**config.mk**
```make
export PLATFORM = ihp-sg13g2
export DESIGN_NAME = rr_arb_mux
export DESIGN_NICKNAME = d
export VERILOG_FILES = /design/src/rtl/rr_arb_mux.sv
export SDC_FILE = /design/constraint.sdc
export NUM_CORES = 1
export LEC_CHECK = 0
export BUFFER_PORTS_ARGS = -buffer_cell sg13g2_buf_2
export CORE_UTILIZATION = 48
export DETAILED_ROUTE_END_ITERATION = 10
export PLACE_DENSITY_LB_ADDON = 0.12
export SLEW_MARGIN = 20
export SYNTH_ARGS = -nofsm -noshare
export SYNTH_HDL_FRONTEND = slang
export SYNTH_SLANG_ARGS = --single-unit
```
**constraint.sdc**
```tcl
create_clock -name clk -period 1.4 [get_ports clk]
set_clock_uncertainty 0.1 [all_clocks]
set_input_delay 0.14 -clock clk [delete_from_list [all_inputs] [get_ports clk]]
set_output_delay 0.14 -clock clk [all_outputs]
set_load 0.005 [all_outputs]
```
**src/rtl/rr_arb_mux.sv**
```systemverilog
// N-channel round-robin arbitrating mux with valid/ready on every port and a registered output.
// Define RR_ARB_MUX_SKID_EN to add a 2-entry skid buffer that removes the out_ready -> in_ready path.
module rr_arb_mux #(
    parameter  int N_CH  = 3,
    parameter  int WIDTH = 32,
    localparam int CHW   = (N_CH > 1) ? $clog2(N_CH) : 1
) (
    input  logic                  clk,
    input  logic                  rst_n,
    input  logic [N_CH-1:0]       in_valid,
    output logic [N_CH-1:0]       in_ready,
    input  logic [N_CH*WIDTH-1:0] in_data,
    output logic                  out_valid,
    input  logic                  out_ready,
    output logic [WIDTH-1:0]      out_data,
    output logic [CHW-1:0]        out_ch
);

    logic [CHW-1:0]   ptr_q, ptr_d;
    logic [N_CH-1:0]  grant;
    logic [CHW-1:0]   gnt_idx;
    logic             found;
    logic             free;
    logic [WIDTH-1:0] sel_data;
    int               idx;

    logic [WIDTH-1:0] out_data_q, out_data_d;
    logic [CHW-1:0]   out_ch_q, out_ch_d;

    // Search starts at the pointer and wraps, so the channel after the last winner has top priority.
    always_comb begin
        grant    = '0;
        gnt_idx  = '0;
        found    = 1'b0;
        sel_data = '0;
        idx      = 0;
        for (int k = 0; k < N_CH; k++) begin
            idx = (int'(ptr_q) + k) % N_CH;
            if (free && !found && in_valid[idx]) begin
                found       = 1'b1;
                grant[idx]  = 1'b1;
                gnt_idx     = CHW'(idx);
                sel_data    = in_data[idx*WIDTH +: WIDTH];
            end
        end
    end

    always_comb begin
        ptr_d = ptr_q;
        if (found) begin
            ptr_d = (gnt_idx == CHW'(N_CH - 1)) ? '0 : gnt_idx + CHW'(1);
        end
    end

    assign in_ready = grant & {N_CH{rst_n}};
    assign out_data = out_data_q;
    assign out_ch   = out_ch_q;

`ifdef RR_ARB_MUX_SKID_EN
    logic [1:0]       occ_q, occ_d;
    logic [WIDTH-1:0] skid_data_q, skid_data_d;
    logic [CHW-1:0]   skid_ch_q, skid_ch_d;
    logic             pop;

    // Free depends only on registered occupancy, keeping out_ready out of the in_ready cone.
    assign free      = (occ_q != 2'd2);
    assign out_valid = (occ_q != 2'd0);
    assign pop       = out_valid && out_ready;

    always_comb begin
        occ_d       = occ_q;
        out_data_d  = out_data_q;
        out_ch_d    = out_ch_q;
        skid_data_d = skid_data_q;
        skid_ch_d   = skid_ch_q;
        case (occ_q)
            2'd0: begin
                if (found) begin
                    out_data_d = sel_data;
                    out_ch_d   = gnt_idx;
                    occ_d      = 2'd1;
                end
            end
            2'd1: begin
                if (found && pop) begin
                    out_data_d = sel_data;
                    out_ch_d   = gnt_idx;
                end else if (found) begin
                    skid_data_d = sel_data;
                    skid_ch_d   = gnt_idx;
                    occ_d       = 2'd2;
                end else if (pop) begin
                    occ_d = 2'd0;
                end
            end
            default: begin
                if (pop) begin
                    out_data_d = skid_data_q;
                    out_ch_d   = skid_ch_q;
                    occ_d      = 2'd1;
                end
            end
        endcase
    end

    always_ff @(posedge clk or negedge rst_n) begin
        if (!rst_n) begin
            occ_q       <= 2'd0;
            skid_data_q <= '0;
            skid_ch_q   <= '0;
        end else begin
            occ_q       <= occ_d;
            skid_data_q <= skid_data_d;
            skid_ch_q   <= skid_ch_d;
        end
    end
`else
    logic out_valid_q, out_valid_d;

    assign free      = !out_valid_q || out_ready;
    assign out_valid = out_valid_q;

    always_comb begin
        out_valid_d = out_valid_q;
        out_data_d  = out_data_q;
        out_ch_d    = out_ch_q;
        if (found) begin
            out_valid_d = 1'b1;
            out_data_d  = sel_data;
            out_ch_d    = gnt_idx;
        end else if (out_ready) begin
            out_valid_d = 1'b0;
        end
    end

    always_ff @(posedge clk or negedge rst_n) begin
        if (!rst_n) begin
            out_valid_q <= 1'b0;
        end else begin
            out_valid_q <= out_valid_d;
        end
    end
`endif

    always_ff @(posedge clk or negedge rst_n) begin
        if (!rst_n) begin
            ptr_q      <= '0;
            out_data_q <= '0;
            out_ch_q   <= '0;
        end else begin
            ptr_q      <= ptr_d;
            out_data_q <= out_data_d;
            out_ch_q   <= out_ch_d;
        end
    end

endmodule

```
**ihp-sg13g2_excerpts/config.mk**
```make
# Some lines of ihp-sg13g2/config.mk
# The design's config.mk overrides what is set with ?=.
export DONT_USE_CELLS += \
sg13g2_lgcp_1 \
sg13g2_sighold \
sg13g2_slgcp_1 \
sg13g2_dfrbp_2
export IO_PLACER_V ?= Metal2
export IO_PLACER_H ?= Metal3
export CORE_MARGIN ?= 17.5
export PLACE_DENSITY ?= 0.65
export MIN_ROUTING_LAYER    ?= Metal2
export MAX_ROUTING_LAYER    ?= Metal5
```
**ihp-sg13g2_excerpts/tech.lef**
```lef
# Some lines of ihp-sg13g2/lef/sg13g2_tech.lef
LAYER Metal2
  TYPE ROUTING ;
  DIRECTION VERTICAL ;
  PITCH 0.48 ;
  WIDTH 0.20 ;
END Metal2
LAYER Metal3
  TYPE ROUTING ;
  DIRECTION HORIZONTAL ;
  PITCH 0.42 ;
  WIDTH 0.20 ;
END Metal3
LAYER Metal4
  TYPE ROUTING ;
  DIRECTION VERTICAL ;
  PITCH 0.48 ;
  WIDTH 0.20 ;
END Metal4
LAYER Metal5
  TYPE ROUTING ;
  DIRECTION HORIZONTAL ;
  PITCH 0.42 ;
  WIDTH 0.20 ;
END Metal5
# Some lines of ihp-sg13g2/lef/sg13g2_stdcell.lef
SITE CoreSite
  CLASS CORE ;
  SIZE 0.48 BY 3.78 ;
END CoreSite
```
**ihp-sg13g2_excerpts/setRC.tcl**
```tcl
# Some lines of ihp-sg13g2/setRC.tcl
# kohm/um and pF/um, for estimates until the routed wires are extracted.
set_layer_rc -layer Metal2 -resistance 2.53519E-03 -capacitance 1.69121E-04
set_layer_rc -layer Metal3 -resistance 1.54329E-03 -capacitance 1.82832E-04
set_layer_rc -layer Metal4 -resistance 6.31424E-04 -capacitance 1.66454E-04
set_layer_rc -layer Metal5 -resistance 6.84051E-04 -capacitance 8.57431E-05
set_wire_rc -signal -resistance 2.07259E-03 -capacitance 1.73072E-04
set_wire_rc -clock -resistance 2.48603E-03 -capacitance 1.44812E-04
```
**ihp-sg13g2_excerpts/cells.lib**
```liberty
/* An excerpt, not the whole library; the values are those that the flow read. Cells: for some kinds
   of gate, the type with the most instances after synthesis (run 1). It also covers part of the
   worst setup path after synthesis (run 1). Delay tables are given for some arcs of that path.
   Where several tables fit an arc's edges, the slowest sets its delay; tables that set no delay on
   this path are left out. Other cells, attributes and tables are omitted. */
/* ihp-sg13g2/lib/sg13g2_stdcell_typ_1p20V_25C.lib */
library (sg13g2_stdcell_typ_1p20V_25C) {
  delay_model : table_lookup;
  capacitive_load_unit (1,pf);
  leakage_power_unit : "1pW";
  time_unit : "1ns";
  voltage_unit : "1V";
  nom_temperature : 25;
  nom_voltage : 1.2;
  operating_conditions (sg13g2_stdcell_typ_1p20V_25C) {
    process : 1;
    temperature : 25;
    voltage : 1.2;
  }
  lu_table_template (TIMING_DELAY_7x7ds1) {
    variable_1 : input_net_transition;
    variable_2 : total_output_net_capacitance;
  }
  cell (sg13g2_a22oi_1) {
    area : 10.8486;
    cell_leakage_power : 138.865;
    pin (Y) {
      direction : "output";
      function : "!((A1*A2)+(B1*B2))";
    }
    pin (A1) {
      direction : "input";
      capacitance : 0.00310361;
      rise_capacitance : 0.00308057;
      fall_capacitance : 0.00312665;
    }
    pin (A2) {
      direction : "input";
      capacitance : 0.00309569;
      rise_capacitance : 0.00314706;
      fall_capacitance : 0.00304433;
    }
    pin (B1) {
      direction : "input";
      capacitance : 0.00303787;
      rise_capacitance : 0.00317505;
      fall_capacitance : 0.0029007;
    }
    pin (B2) {
      direction : "input";
      capacitance : 0.00301539;
      rise_capacitance : 0.00307879;
      fall_capacitance : 0.002952;
    }
  }
  cell (sg13g2_and3_1) {
    area : 12.7008;
    pin (X) {
      direction : "output";
      function : "(A*B*C)";
      timing () {
        related_pin : "C";
        timing_sense : positive_unate;
        timing_type : combinational;
        cell_rise (TIMING_DELAY_7x7ds1) {
          index_1 ("0.0186, 0.0966, 0.174, 0.3294, 0.6408, 1.263, 2.5074");
          index_2 ("0.001, 0.0234, 0.039, 0.0648, 0.108, 0.18, 0.3");
          values ( \
            "0.102966, 0.178324, 0.22243, 0.294124, 0.413739, 0.612853, 0.944214", \
            "0.132, 0.208011, 0.252019, 0.323793, 0.443281, 0.642261, 0.973695", \
            "0.152779, 0.230248, 0.274508, 0.346346, 0.466001, 0.665074, 0.997022", \
            "0.18448, 0.264937, 0.309197, 0.381143, 0.500783, 0.699853, 1.03113", \
            "0.230182, 0.31692, 0.361601, 0.433694, 0.553215, 0.752401, 1.08406", \
            "0.288852, 0.39, 0.4359, 0.508476, 0.62829, 0.827051, 1.15799", \
            "0.366046, 0.489932, 0.541633, 0.617824, 0.73948, 0.938305, 1.27002" \
          );
        }
      }
    }
    pin (A) {
      direction : "input";
      capacitance : 0.00253572;
      rise_capacitance : 0.0025286;
      fall_capacitance : 0.00254283;
    }
    pin (B) {
      direction : "input";
      capacitance : 0.00251441;
      rise_capacitance : 0.00255653;
      fall_capacitance : 0.00247229;
    }
    pin (C) {
      direction : "input";
      capacitance : 0.00252248;
      rise_capacitance : 0.00257661;
      fall_capacitance : 0.00246835;
    }
  }
  cell (sg13g2_buf_1) {
    area : 7.2576;
    cell_leakage_power : 110.317;
    pin (X) {
      direction : "output";
      function : "A";
    }
    pin (A) {
      direction : "input";
      capacitance : 0.00226339;
      rise_capacitance : 0.00229273;
      fall_capacitance : 0.00223405;
    }
  }
  cell (sg13g2_dfrbpq_1) {
    area : 48.9888;
    cell_leakage_power : 510.516;
    pin (Q) {
      direction : "output";
      function : "IQ";
      timing () {
        related_pin : "CLK";
        timing_sense : non_unate;
        timing_type : rising_edge;
        cell_fall (TIMING_DELAY_7x7ds1) {
          index_1 ("0.0186, 0.0966, 0.174, 0.3294, 0.6408, 1.263, 2.5074");
          index_2 ("0.001, 0.0234, 0.039, 0.0648, 0.108, 0.18, 0.3");
          values ( \
            "0.154285, 0.209118, 0.243731, 0.300859, 0.396453, 0.555453, 0.820278", \
            "0.191894, 0.246853, 0.281603, 0.338701, 0.434144, 0.593605, 0.857955", \
            "0.217177, 0.272107, 0.306819, 0.363899, 0.459339, 0.618299, 0.883161", \
            "0.253708, 0.308658, 0.343414, 0.400468, 0.495945, 0.654813, 0.919667", \
            "0.304544, 0.359502, 0.394272, 0.451322, 0.546755, 0.705678, 0.97054", \
            "0.373717, 0.428682, 0.463415, 0.520528, 0.615938, 0.774976, 1.03977", \
            "0.460282, 0.51517, 0.549932, 0.607023, 0.702482, 0.861511, 1.12629" \
          );
        }
      }
    }
    pin (CLK) {
      direction : "input";
      capacitance : 0.00276968;
      rise_capacitance : 0.00296935;
      fall_capacitance : 0.00253673;
    }
    pin (D) {
      direction : "input";
      capacitance : 0.00141962;
      rise_capacitance : 0.00140953;
      fall_capacitance : 0.00142972;
    }
    pin (RESET_B) {
      direction : "input";
      capacitance : 0.00508666;
      rise_capacitance : 0.00509659;
      fall_capacitance : 0.00507838;
    }
    ff (IQ,IQN) {
      clear : "RESET_B'";
      clocked_on : "CLK";
      next_state : "D";
    }
  }
  cell (sg13g2_inv_1) {
    area : 5.4432;
    cell_leakage_power : 63.0032;
    pin (Y) {
      direction : "output";
      function : "!(A)";
    }
    pin (A) {
      direction : "input";
      capacitance : 0.00286745;
      rise_capacitance : 0.0029192;
      fall_capacitance : 0.00281571;
    }
  }
  cell (sg13g2_nand2_1) {
    area : 7.2576;
    cell_leakage_power : 81.2456;
    pin (Y) {
      direction : "output";
      function : "!(A*B)";
    }
    pin (A) {
      direction : "input";
      capacitance : 0.00288593;
      rise_capacitance : 0.00292764;
      fall_capacitance : 0.00284422;
    }
    pin (B) {
      direction : "input";
      capacitance : 0.00297812;
      rise_capacitance : 0.00309603;
      fall_capacitance : 0.0028602;
    }
  }
  cell (sg13g2_xnor2_1) {
    area : 14.5152;
    pin (Y) {
      direction : "output";
      function : "!(A^B)";
      timing () {
        related_pin : "A";
        timing_sense : positive_unate;
        timing_type : combinational;
        when : "B";
        cell_fall (TIMING_DELAY_7x7ds1) {
          index_1 ("0.0186, 0.0966, 0.174, 0.3294, 0.6408, 1.263, 2.5074");
          index_2 ("0.001, 0.0234, 0.039, 0.0648, 0.108, 0.18, 0.3");
          values ( \
            "0.071193, 0.16795, 0.232227, 0.338121, 0.51493, 0.809684, 1.30039", \
            "0.106734, 0.203694, 0.26812, 0.374088, 0.551458, 0.84564, 1.33683", \
            "0.130174, 0.227612, 0.291968, 0.397946, 0.575111, 0.869976, 1.36067", \
            "0.163839, 0.262362, 0.326809, 0.43271, 0.609731, 0.904456, 1.39557", \
            "0.210486, 0.31224, 0.376005, 0.482153, 0.658833, 0.953468, 1.44452", \
            "0.269102, 0.378545, 0.442499, 0.54727, 0.723865, 1.01858, 1.50942", \
            "0.341313, 0.465667, 0.529794, 0.635591, 0.811128, 1.10565, 1.59615" \
          );
        }
      }
    }
    pin (A) {
      direction : "input";
      capacitance : 0.00562179;
      rise_capacitance : 0.00565498;
      fall_capacitance : 0.0055886;
    }
    pin (B) {
      direction : "input";
      capacitance : 0.00508831;
      rise_capacitance : 0.00510961;
      fall_capacitance : 0.00506701;
    }
  }
}
```
# [Word-level counts from Yosys, hierarchy flattened]
# Index checks and enable logic that the tools add are counted.
# W data, S select, Z words.
[totals] ff_bits=37 inputBits=102 out_inout_bits=38 word_cells=66
[op_classes] n_addsub=3 div_mod_pow=3 n_lt_le_gt_ge=6 n_eq_ne=1 shifts=3 mux=30 bitwise=3 reduce_logical=13
[op_table] cell="$shiftx A96 B32 Y32" count=3
[op_table] cell="$ge A32 B1 Y1 const B" count=3
[op_table] cell="$lt A32 B4 Y1 const B" count=3
[op_table] cell="$mux W32" count=3
[op_table] cell="$mod A32 B3 Y32 const B" count=2
[op_table] cell="$mod A3 B3 Y32 const B" count=1
[op_table] cell="$mux W1" count=14
[op_table] cell="$mux W3" count=3
[op_table] cell="$logic_and A1 B1 Y1" count=8
[op_table] cell="$mux W2" count=4
[op_table] cell="$bmux W1 S2" count=3
[op_table] cell="$demux W1 S2" count=3
[op_table] cell="$or A3 B3 Y3" count=2
[op_table] cell="$add A2 B1 Y3 const B" count=1
[op_table] cell="$add A2 B2 Y3 const B" count=1
[op_table] cell="$and A3 B3 Y3" count=1
[op_table] cell="$logic_not A1 Y1" count=3
[op_table] cell="$add A2 B1 Y2 const B" count=1
[op_table] cell="$eq A2 B2 Y1 const B" count=1
[op_table] cell="$reduce_bool A2 Y1" count=1
[op_table] cell="$logic_or A1 B1 Y1" count=1

# [Logic depth before layout (Yosys ltp)]
# Gate-level depths: netlist (run 1).
[depth] word_depth=16 depth_mapped=9

# [Worst setup path after synthesis (run 1)]
# Ideal clock, no wire load.
[synth_timing] kind="register to output" startpoint="register out_ch[0] (netlist name)" endpoint="output port in_ready[2]" arrival_time_ns=0.995 required_time_ns=1.160 path_slack_ns=0.165 stages_incl_launch_ff=8 path_cell_list="dfrbpq_1 > buf_8 > xnor2_1 > a22oi_1 > and3_1 > buf_4 > buf_2 > and2_1"
[synth_rtl] element="end, declared" line="11" text="output logic [N_CH-1:0] in_ready,"

# [Use of the excerpt's cells after synthesis (run 1)]
[synth_cells_by_type] cell="a22oi_1" count=80 area_um2=867.9
[synth_cells_by_type] cell="inv_1" count=54 area_um2=293.9
[synth_cells_by_type] cell="dfrbpq_1" count=36 area_um2=1763.6
[synth_cells_by_type] cell="nand2_1" count=20 area_um2=145.2
[synth_cells_by_type] cell="buf_1" count=13 area_um2=94.3
[synth_cells_by_type] cell="and3_1" count=2 area_um2=25.4
[synth_cells_by_type] cell="xnor2_1" count=1 area_um2=14.5
[synth_cells_by_type] cell="types not in the excerpt (23)" count=117 area_um2=1300.9
[synth_cells_by_type] cell="all cells" count=323 area_um2=4505.8

# [Slew, load and delay along the worst setup path after synthesis (run 1)]
# Ideal clock, no wire load.
[synth_launch] kind="register to output" launch_clk_at_ns=0.0000
[synth_arcs] cell="dfrbpq_1" arc="CLK->Q" edge_in_out="rise->fall" input_transition_ns=0.0000 output_load_pF=0.0107 arc_delay_ns=0.1689 out_arrival_ns=0.1689
[synth_arcs] cell="buf_8" arc="A->X" edge_in_out="fall->fall" input_transition_ns=0.0422 output_load_pF=0.0297 arc_delay_ns=0.0844 out_arrival_ns=0.2534
[synth_arcs] cell="xnor2_1" arc="A->Y" edge_in_out="fall->fall" input_transition_ns=0.0274 output_load_pF=0.0132 arc_delay_ns=0.1278 out_arrival_ns=0.3811
[synth_arcs] cell="a22oi_1" arc="B1->Y" edge_in_out="fall->rise" input_transition_ns=0.0960 output_load_pF=0.0089 arc_delay_ns=0.1360 out_arrival_ns=0.5172
[synth_arcs] cell="and3_1" arc="C->X" edge_in_out="rise->rise" input_transition_ns=0.1215 output_load_pF=0.0039 arc_delay_ns=0.1484 out_arrival_ns=0.6656
[synth_arcs] cell="buf_4" arc="A->X" edge_in_out="rise->rise" input_transition_ns=0.0368 output_load_pF=0.0332 arc_delay_ns=0.1070 out_arrival_ns=0.7726
[synth_arcs] cell="buf_2" arc="A->X" edge_in_out="rise->rise" input_transition_ns=0.0503 output_load_pF=0.0307 arc_delay_ns=0.1170 out_arrival_ns=0.8896
[synth_arcs] cell="and2_1" arc="B->X" edge_in_out="rise->rise" input_transition_ns=0.0734 output_load_pF=0.0050 arc_delay_ns=0.1050 out_arrival_ns=0.9945
[synth_capture] arrival_time_ns=0.9945 required_time_ns=1.1600 path_slack_ns=0.1655

==> results.sh, run 1 <==
export IMPL_worstMarginPinSlew_ns=0.2717
export IMPL_grt_antenna_before_repair=0
export IMPL_synthCells=323
export IMPL_cap_violations=0
export IMPL_period_minus_slack_ns=1.424
export IMPL_fmax_mhz=702.1
export IMPL_crit_start="out_ch[0]$_DFFE_PN0P_"
export IMPL_timing_rr_start="out_ch[0]$_DFFE_PN0P_"
export IMPL_crit_fanout=6
export IMPL_setup_tns_ns=-0.03173
export IMPL_setup_violations=2
export IMPL_dieArea_um2=17400
export IMPL_power_clock_fraction=0.157
export IMPL_finalMaxSlewViolations=0
export IMPL_synth_ff_type="dfrbpq_1"
export IMPL_violations="setup timing"
export IMPL_clk_path_buf_depth=2
export IMPL_hold_depth=3
export IMPL_gr_total_overflow=0
export IMPL_outcome="complete, but fails checks"
export IMPL_cts_sinks=36
export IMPL_initial_core_util=0.4945
export IMPL_powerDensity_nw_per_um2=490.6
export IMPL_dp_hpwl_um=11410
export IMPL_fin_crit_sh=1.017
export IMPL_end_kind="output pin"
export IMPL_power_switching_uw=825.3
export IMPL_worstPathArrival_ns=1.18
export IMPL_place_ws_ns=-0.02746
export IMPL_min_path_type="input port to flip-flop"
export IMPL_tritoncts="done"
export IMPL_syn_avg_cell_area_um2=13.96
export IMPL_vias=3278
export IMPL_ys_warn_count=1
export IMPL_num_antenna_cells=0
export IMPL_hold_violations=0
export IMPL_drt_total_wl_um=14480
export IMPL_grt_first_pass_wirelength_um=21770
export IMPL_drc_errors=0
export IMPL_swShare=0.2576
export IMPL_taps=0
export IMPL_die_x_um=131.9
export IMPL_ioPinCount=140
export IMPL_ir_drop_v=0.005238
export IMPL_root_buffer="buf_4"
export IMPL_cp_start_kind="flip-flop"
export IMPL_h_tree_depth=3
export IMPL_crit_end="in_ready[0]"
export IMPL_drt_iter0_drc=260
export IMPL_track_usage=0.1118
export IMPL_grt_max_degree=9
export IMPL_gp_congestion=0.5468
export IMPL_fp_dieH_um=131.9
export IMPL_drive_gt1_frac=0.3239
export IMPL_whs_ns=0.01525
export IMPL_ant_nets=0
export IMPL_clk_pin_slew_worst_paths_ns=0.04
export IMPL_syn_to_final_growth_pct=44.83
export IMPL_relSlewSlack=0.8916
export IMPL_fin_nets=631
export IMPL_drv_fanout=0
export IMPL_fin_ws_ns=-0.02440
export IMPL_rsz0062_at_grt="yes"
export IMPL_clk_latency_ns=0.23
export IMPL_power_frac_seq=0.535
export IMPL_io_buffers=139
export IMPL_grt_pass1_vias=3275
export IMPL_vias_per_cell=6.173
export IMPL_rr_worst_depth=7
export IMPL_cp_required_ns=1.16
export IMPL_netlist_cell_type_count=30
export IMPL_critPathKind="flip-flop to output pin"
export IMPL_syn_nets=425
export IMPL_pwr_share_comb=0.308
export IMPL_ys_seq_area_frac=0.3914
export IMPL_p_leak_nw=202.1
export IMPL_fill_cells=477
export IMPL_reg2reg_to="out_data[8]$_DFFE_PN0P_"
export IMPL_coreArea_um2=9117
export IMPL_ys_seq_elements=36
export IMPL_intPower_mw=2.378
export IMPL_rows=25
export IMPL_r2r_slack_ns=0
export IMPL_final_util=0.7162
export IMPL_netlist_area_um2=4509
export IMPL_avgRoutedWirePerCell_um=27.26
export IMPL_cts_buffers=9
export IMPL_firstDrtPassIters=4
==> routing by layer <==
metal	track usage	up-vias	routed length, um
Metal4	0.001084	4	672
Metal1	-	1623	-
Metal2	0.2952	1506	7512
Metal3	0.1673	145	6270
Metal5	0	-	19
==> worst max-delay path, stage by stage, from the launching register on <==
cell and delay (ns):
dfrbpq_2 0.22, buf_8 0.09, xor2_1 0.12, a221oi_1 0.22
buf_2 0.14, and2_1 0.08, buf_2 0.08
==> power by group through the flow <==
stage / clock network (mW) / registers [mW] / logic, mW
floorplan: 0 / 1.72 / 0.462
global placement: 0 / 1.72 / 0.875
detailed placement: 0 / 1.73 / 0.893
CTS: 0.511 / 1.71 / 0.949
global route: 0.554 / 1.73 / 1.08
finish: 0.502 / 1.72 / 0.986
==> through the flow <==
step	cells	power [mW]	instance area (um^2)
floorplan	323	2.184	4509
global placement	488	2.598	5946
detailed placement	488	2.619	5946
CTS	523	3.175	6405
global route	531	3.365	6530
finish	531	3.204	6530
==> cell usage after synthesis (all sizes together) (3+ instances only) <==
library cell,instances,area share
nand3,5,0.010
a22oi,80,0.19
dfrbpq,36,0.39
a221oi,21,0.068
nand2b,8,0.017
o21ai,9,0.018
inv,54,0.065
a21o,8,0.023
nor2b,3,0.0060
buf,26,0.056
nand4,3,0.0072
nor2,9,0.015
a21oi,11,0.022
nand2,20,0.032
nor3,3,0.0060
or3,5,0.014
and2,10,0.020
==> sequential cells by signal (all words and copies together), names as in the netlist <==
signal     count
out_ch         2
out_data      32
out_valid      1
ptr_q          1
==> area by class of cell <==
class	count	area, um^2	area share
clock buffer	9	130.6	0.02001
clock inverter	4	21.77	0.003334
inverter	54	293.9	0.04501
multi-input combinational	207	2206	0.3379
sequential	36	1767	0.2706
timing repair buffer	221	2110	0.3231
==> cells in the final DEF (no fill, tap or decap), drive strengths merged, types with 3 or more instances in the layout <==
cell type and count:
a21o 8, dfrbpq 36, nand2b 8, nand3 5
nor2b 3, nor3 3, and2 10, a22oi 80
inv 58, a21oi 11, buf 213, o21ai 9
a221oi 21, or3 5, nand4 3, dlygate4sd3 17
nor2 9, nand2 20
==> worst min path at each step <==
stage	start	end
2_1_floorplan	rst_n	out_ch[0]$_DFFE_PN0P_
6_report	in_data[1]	out_data[1]$_DFFE_PN0P_
4_1_cts	in_data[39]	out_data[7]$_DFFE_PN0P_
5_1_grt	in_data[19]	out_data[19]$_DFFE_PN0P_
3_5_place_dp	out_data[31]$_DFFE_PN0P_	out_data[31]$_DFFE_PN0P_
3_3_place_gp	out_data[10]$_DFFE_PN0P_	out_data[10]$_DFFE_PN0P_
==> cells by family after synthesis <==
group,Yosys count,share of synthesized area
xor+xnor,2,0.006443
flops,36,0.3914
compound gates,129,0.3231
simple gates,74,0.1498
buf+inv,80,0.1212
mux,2,0.008054
==> repair_timing <==
action | CTS | global route
resized for setup | 8 | 7
setup buffers | 9 | 4
hold buffers | 13 | 4
endpoints found under the setup margin | 9 | 32
pin swaps | 4 | 3
hold endpoints to repair | 10 | 3
No activity file was read; power rests on OpenSTA's default activity.
==> run 2, diff against run 1 <==
--- a/config.mk
+++ b/config.mk
@@ -5,9 +5,9 @@
 export SDC_FILE = /design/constraint.sdc
 export NUM_CORES = 1
 export LEC_CHECK = 0
-export BUFFER_PORTS_ARGS = -buffer_cell sg13g2_buf_2
-export CORE_UTILIZATION = 48
+export CORE_UTILIZATION = 50
 export DETAILED_ROUTE_END_ITERATION = 10
+export DONT_BUFFER_PORTS = 1
 export PLACE_DENSITY_LB_ADDON = 0.12
 export SLEW_MARGIN = 20
 export SYNTH_ARGS = -nofsm -noshare
==> results.sh, run 2 (synthesized netlist as in run 1, its figures left out) <==
export IMPL_ir_drop_v=0.005901
export IMPL_vias=3170
export IMPL_gr_total_overflow=0
export IMPL_initial_core_util=0.5256
export IMPL_syn_to_final_growth_pct=41.89
export IMPL_grt_antenna_before_repair=0
export IMPL_tritoncts="done"
export IMPL_metal4WireLength_um=1325
export IMPL_fp_dieH_um=130.0
export IMPL_fin_nets=549
export IMPL_firstDrtPassIters=5
export IMPL_fmax_mhz=731.8
export IMPL_cp_required_ns=1.16
export IMPL_taps=0
export IMPL_worstMarginPinSlew_ns=0.3008
export IMPL_power_total_mw=3.134
export IMPL_outcome="complete, but fails checks"
export IMPL_rows=24
export IMPL_critPathKind="flip-flop to output pin"
export IMPL_gp_congestion=0.5561
export IMPL_relSlewSlack=0.8800
export IMPL_setup_violations=0
export IMPL_seq_area_um2=1767
export IMPL_track_usage=0.1195
export IMPL_metal3WireLength_um=6295
export IMPL_min_path_type="input port to flip-flop"
export IMPL_powerDensity_nw_per_um2=489.9
export IMPL_root_buffer="buf_4"
export IMPL_grt_first_pass_wirelength_um=22280
export IMPL_metal2Wirelength_um=7617
export IMPL_grt_max_degree=40
export IMPL_whs_ns=0.01652
export IMPL_clk_latency_ns=0.23
export IMPL_ant_nets=0
export IMPL_multi_input_area_um2=2214
export IMPL_crit_path_cell_trace="buf_8 > nand2b_1 > a221oi_1 > buf_2 > buf_8 > and2_1"
export IMPL_worstPathArrival_ns=1.13
export IMPL_h_tree_depth=3
export IMPL_clk_path_buf_depth=2
export IMPL_cts_sinks=36
export IMPL_num_antenna_cells=0
export IMPL_worst_path_max_delay_cell="dfrbpq_2"
export IMPL_p_leak_nw=197.2
export IMPL_end_kind="output pin"
export IMPL_mostFrequentLayoutCells="82 x dlygate4sd3_1, 80 x a22oi_1, 58 x inv_1, 34 x dfrbpq_1, 32 x buf_1"
export IMPL_largest_reg_flops=32
export IMPL_drt_total_wl_um=15260
export IMPL_grt_pass1_vias=3017
export IMPL_violations="fanout limit"
export IMPL_rsz0062_at_grt="yes"
export IMPL_dp_hpwl_um=9819
export IMPL_coreArea_um2=8578
export IMPL_cap_violations=0
export IMPL_final_util=0.7458
export IMPL_path_buf_inv=3
export IMPL_io_buffers=0
export IMPL_drive_gt1_frac=0.09577
export IMPL_crit_top_cell="buf_8"
export IMPL_final_common_cell="dlygate4sd3_1"
export IMPL_finalMaxSlewViolations=0
export IMPL_drc_errors=0
export IMPL_die_x_um=130.0
export IMPL_avgRoutedWirePerCell_um=33.98
export IMPL_place_ws_ns=0.0003770
export IMPL_hold_violations=0
export IMPL_fin_crit_sh=0.9760
export IMPL_ioPinCount=140
export IMPL_critical_path_top_delay_family="buffers and inverters"
export IMPL_crit_fanout=5
export IMPL_cts_buffers=9
export IMPL_setup_tns_ns=0
export IMPL_vias_per_cell=7.060
export IMPL_max_stage_delay_ns=0.22
export IMPL_fill_cells=363
export IMPL_drt_iter0_drc=347
export IMPL_clk_pin_slew_worst_paths_ns=0.05
export IMPL_drv_fanout=1
export IMPL_period_minus_slack_ns=1.366
export IMPL_dieArea_um2=16890
export IMPL_fin_ws_ns=0.03353
export IMPL_cp_start_kind="flip-flop"
-- run 2: cell type report --
| type | instances | area share |
|---|---|---|
| Inverter | 54 | 0.04594 |
| Clock inverter | 4 | 0.003403 |
| Timing Repair Buffer | 139 | 0.3080 |
| Clock buffer | 9 | 0.02042 |
| Multi-Input combinational cell | 207 | 0.3460 |
| Sequential cell | 36 | 0.2762 |
-- run 2: path summary, 6_finish.rpt --
check	startpoint	end	slack, ns	cells past startpoint
setup / recovery	out_ch[0]$_DFFE_PN0P_	in_ready[1]	0.03	6
hold / removal	in_valid[2]	out_data[15]$_DFFE_PN0P_	0.02	3
setup reg to reg	ptr_q[0]$_DFFE_PN0P_	out_data[8]$_DFFE_PN0P_	0.05	7
hold reg to reg	out_data[25]$_DFFE_PN0P_	out_data[25]$_DFFE_PN0P_	0.21	2
max in group asynchronous	rst_n	out_data[4]$_DFFE_PN0P_	0.71	2
min in group asynchronous	rst_n	out_ch[1]$_DFFE_PN0P_	0.46	2
-- run 2: where the power goes --
group          switching (mW)  total, mW  internal (mW)
Sequential              0.114       1.76           1.64
Clock                   0.274      0.519          0.245
Combinational           0.420      0.857          0.437
Total                   0.807       3.13           2.33
-- run 2: routing by layer --
layer   vias to the layer above  global-route usage  part of all wire
Metal2                     1489              0.3232              0.50
Metal5                        -                   0            0.0011
Metal4                        2            0.005782             0.087
Metal3                      217              0.1700              0.41
Metal1                     1462                   -                 -
-- run 2: stage by stage --
stage / area [um^2] / cells
floorplan: 4509 / 323
global placement: 4641 / 333
detailed placement: 4641 / 333
CTS: 6178 / 432
global route: 6398 / 449
finish: 6398 / 449
-- run 2: timing repair --
action	4_1_cts	5_1_grt
cloned	0	0
setup buffers	5	15
gates resized for setup	6	11
hold buffers	81	2
endpoints found under the hold margin	67	36
setup endpoints to repair	17	30
pin swaps	3	4
-- run 2: worst register-to-register path, stage by stage (launching register included) --
cell	delay (ns)
dfrbpq_2	0.24
buf_1	0.10
nor2b_2	0.18
buf_2	0.16
a21oi_1	0.13
a21o_1	0.14
a221oi_1	0.09
a22oi_1	0.08
==> run 3, diff against run 2 <==
--- a/config.mk
+++ b/config.mk
@@ -9,6 +9,7 @@
 export DETAILED_ROUTE_END_ITERATION = 10
 export DONT_BUFFER_PORTS = 1
 export PLACE_DENSITY_LB_ADDON = 0.12
+export SETUP_SLACK_MARGIN = 0.15
 export SLEW_MARGIN = 20
 export SYNTH_ARGS = -nofsm -noshare
 export SYNTH_HDL_FRONTEND = slang
==> constraint.sdc (replaced) <==
create_clock -name clk -period 1.4 [get_ports clk]
set_clock_uncertainty 0.1 [all_clocks]
set_input_delay 0.14 -clock clk [delete_from_list [all_inputs] [get_ports clk]]
set_output_delay 0.14 -clock clk [all_outputs]
set_load 0.01 [all_outputs]
==> results.sh, run 3 (synthesized netlist as in run 1, its figures left out) <==
export IMPL_mostFrequentLayoutCells="83 x dlygate4sd3_1, 80 x a22oi_1, 58 x inv_1, 41 x buf_1, 33 x dfrbpq_1"
export IMPL_ir_drop_v=0.007462
export IMPL_fin_crit_sh=1.032
export IMPL_initial_core_util=0.5256
export IMPL_cp_start_kind="flip-flop"
export IMPL_ioPinCount=140
export IMPL_fin_nets=584
export IMPL_worst_path_max_delay_cell="dfrbpq_2"
export IMPL_taps=0
export IMPL_vias_per_cell=7.045
export IMPL_critPathKind="flip-flop to flip-flop"
export IMPL_rsz0062_at_grt="yes"
export IMPL_rows=24
export IMPL_io_buffers=0
export IMPL_timing_rr_start="ptr_q[0]$_DFFE_PN0P_"
export IMPL_fill_cells=317
export IMPL_rr_worst_depth=12
export IMPL_drt_total_wl_um=16220
export IMPL_hold_path_startpoint="in_valid[2]"
export IMPL_cts_sinks=36
export IMPL_track_usage=0.1227
export IMPL_reg2reg_to="out_data[15]$_DFFE_PN0P_"
export IMPL_gr_total_overflow=0
export IMPL_fmax_mhz=692.3
export IMPL_clk_pin_slew_worst_paths_ns=0.05
export IMPL_gp_congestion=0.5697
export IMPL_grt_pass1_vias=3153
export IMPL_finalMaxSlewViolations=0
export IMPL_end_kind="flip-flop"
export IMPL_drive_gt1_frac=0.1570
export IMPL_clk_latency_ns=0.23
export IMPL_drt_iter0_drc=325
export IMPL_violations="fanout limit, setup timing"
export IMPL_ant_nets=0
export IMPL_path_buf_inv=7
export IMPL_crit_fanout=6
export IMPL_coreArea_um2=8578
export IMPL_outcome="complete, but fails checks"
export IMPL_cts_buffers=9
export IMPL_hold_violations=0
export IMPL_p_leak_nw=176.2
export IMPL_fp_dieH_um=130.0
export IMPL_final_common_cell="dlygate4sd3_1"
export IMPL_die_x_um=130.0
export IMPL_relSlewSlack=0.8995
export IMPL_avgRoutedWirePerCell_um=33.52
export IMPL_worstPathArrival_ns=1.45
export IMPL_setup_tns_ns=-0.08195
export IMPL_period_minus_slack_ns=1.444
export IMPL_cp_required_ns=1.40
export IMPL_cap_violations=0
export IMPL_worstMarginPinSlew_ns=0.2519
export IMPL_dp_cells=343
export IMPL_power_total_mw=3.501
export IMPL_r2r_slack_ns=-0.04
export IMPL_max_stage_delay_ns=0.21
export IMPL_powerDensity_nw_per_um2=499.8
export IMPL_drv_fanout=1
export IMPL_intPower_mw=2.579
export IMPL_setup_violations=2
export IMPL_whs_endpoint="out_data[11]$_DFFE_PN0P_"
export IMPL_dieArea_um2=16890
export IMPL_num_antenna_cells=0
export IMPL_power_frac_seq=0.512
export IMPL_syn_to_final_growth_pct=55.37
export IMPL_pwr_share_comb=0.341
export IMPL_fin_cells=484
export IMPL_clk_path_buf_depth=2
export IMPL_vias=3410
export IMPL_grt_antenna_before_repair=0
export IMPL_hold_depth=3
export IMPL_crit_top_cell="buf_1"
export IMPL_min_path_type="input port to flip-flop"
export IMPL_dp_hpwl_um=9925
export IMPL_final_util=0.8166
export IMPL_largest_reg_flops=32
export IMPL_power_switching_uw=922.2
export IMPL_cp_depth=12
export IMPL_fin_ws_ns=-0.04449
export IMPL_firstDrtPassIters=5
export IMPL_swShare=0.2634
export IMPL_power_clock_fraction=0.147
export IMPL_critical_path_top_delay_family="buffers and inverters"
export IMPL_crit_path_cell_trace="xnor2_1 > a22oi_1 > buf_1 > buf_1 > buf_1 > buf_1 > buf_1 > buf_1 > buf_2 > a22oi_1 > or3_1 > a22oi_1"
export IMPL_grt_first_pass_wirelength_um=23180
export IMPL_tritoncts="done"
export IMPL_h_tree_depth=3
export IMPL_drc_errors=0
export IMPL_grt_max_degree=40
export IMPL_root_buffer="buf_4"
[run 3: changes by cell type in the layout (fill, tap and decap cells not counted), sizes merged]
| cell | delta |
|---|---|
| buf | +34 |
| dlygate4sd3 | +1 |
[run 3: how the worst max path moves through the flow]
stage	from	end	slack, ns
detailed placement	ptr_q[0]$_DFFE_PN0P_	out_data[18]$_DFFE_PN0P_	0.004
floorplan	out_ch[0]$_DFFE_PN0P_	in_ready[2]	0.16
finish	ptr_q[0]$_DFFE_PN0P_	out_data[15]$_DFFE_PN0P_	-0.04
global placement	ptr_q[0]$_DFFE_PN0P_	out_data[15]$_DFFE_PN0P_	0.06
global route	out_ch[0]$_DFFE_PN0P_	out_data[11]$_DFFE_PN0P_	-0.09
CTS	out_ch[0]$_DFFE_PN0P_	out_data[11]$_DFFE_PN0P_	0.01
[run 3: per-stage QoR]
step                hold WS, ns  setup slack (ns)  instance area, um^2
floorplan                0.1370            0.1616                 4509
global placement         0.1554           0.05949                 4652
detailed placement       0.1608          0.004210                 4652
CTS                    -0.08804           0.01095                 6581
global route           0.003930          -0.09207                 7005
finish                 0.009160          -0.04449                 7005
[run 3: area by class of cell]
cell class	instances	area [um^2]	share of cell area
clock inverters	4	21.77	0.003108
multi-input cells	207	2248	0.3209
inverters	54	293.9	0.04196
clock buffers	9	130.6	0.01865
repair buffers	174	2542	0.3629
flip-flops and latches	36	1769	0.2525
[run 3: routing by layer]
metal | wire length (um) | GRT usage | part of all wire | vias to the layer above
Metal5 | 40 | 0 | 0.0025 | -
Metal4 | 1230 | 0.002753 | 0.076 | 8
Metal3 | 6853 | 0.1796 | 0.42 | 246
Metal2 | 8100 | 0.3279 | 0.50 | 1619
Metal1 | - | - | - | 1537
[run 3: timing repair]
| action | CTS | global route |
|---|---|---|
| hold endpoints to repair | 67 | 36 |
| pin swaps | 17 | 44 |
| gates resized for setup | 48 | 30 |
| hold buffers | 82 | 2 |
| setup endpoints to repair | 35 | 36 |
| setup buffers | 31 | 13 |
[run 3: power by group through the flow]
stage	sequential, mW	clock (mW)	combinational (mW)
final	1.79	0.515	1.19
after global routing	1.81	0.563	1.26
after CTS	1.79	0.519	0.905
after global placement	1.80	0	0.592
after floorplan	1.76	0	0.463
after detailed placement	1.81	0	0.603
[run 3: worst register-to-register path, stage delays in order, from the launching register on]
cell and delay [ns]:
dfrbpq_2 0.21, xnor2_1 0.12, a22oi_1 0.13, buf_1 0.09, buf_1 0.07, buf_1 0.07
buf_1 0.06, buf_1 0.07, buf_1 0.06, buf_2 0.07, a22oi_1 0.05, or3_1 0.13
a22oi_1 0.07
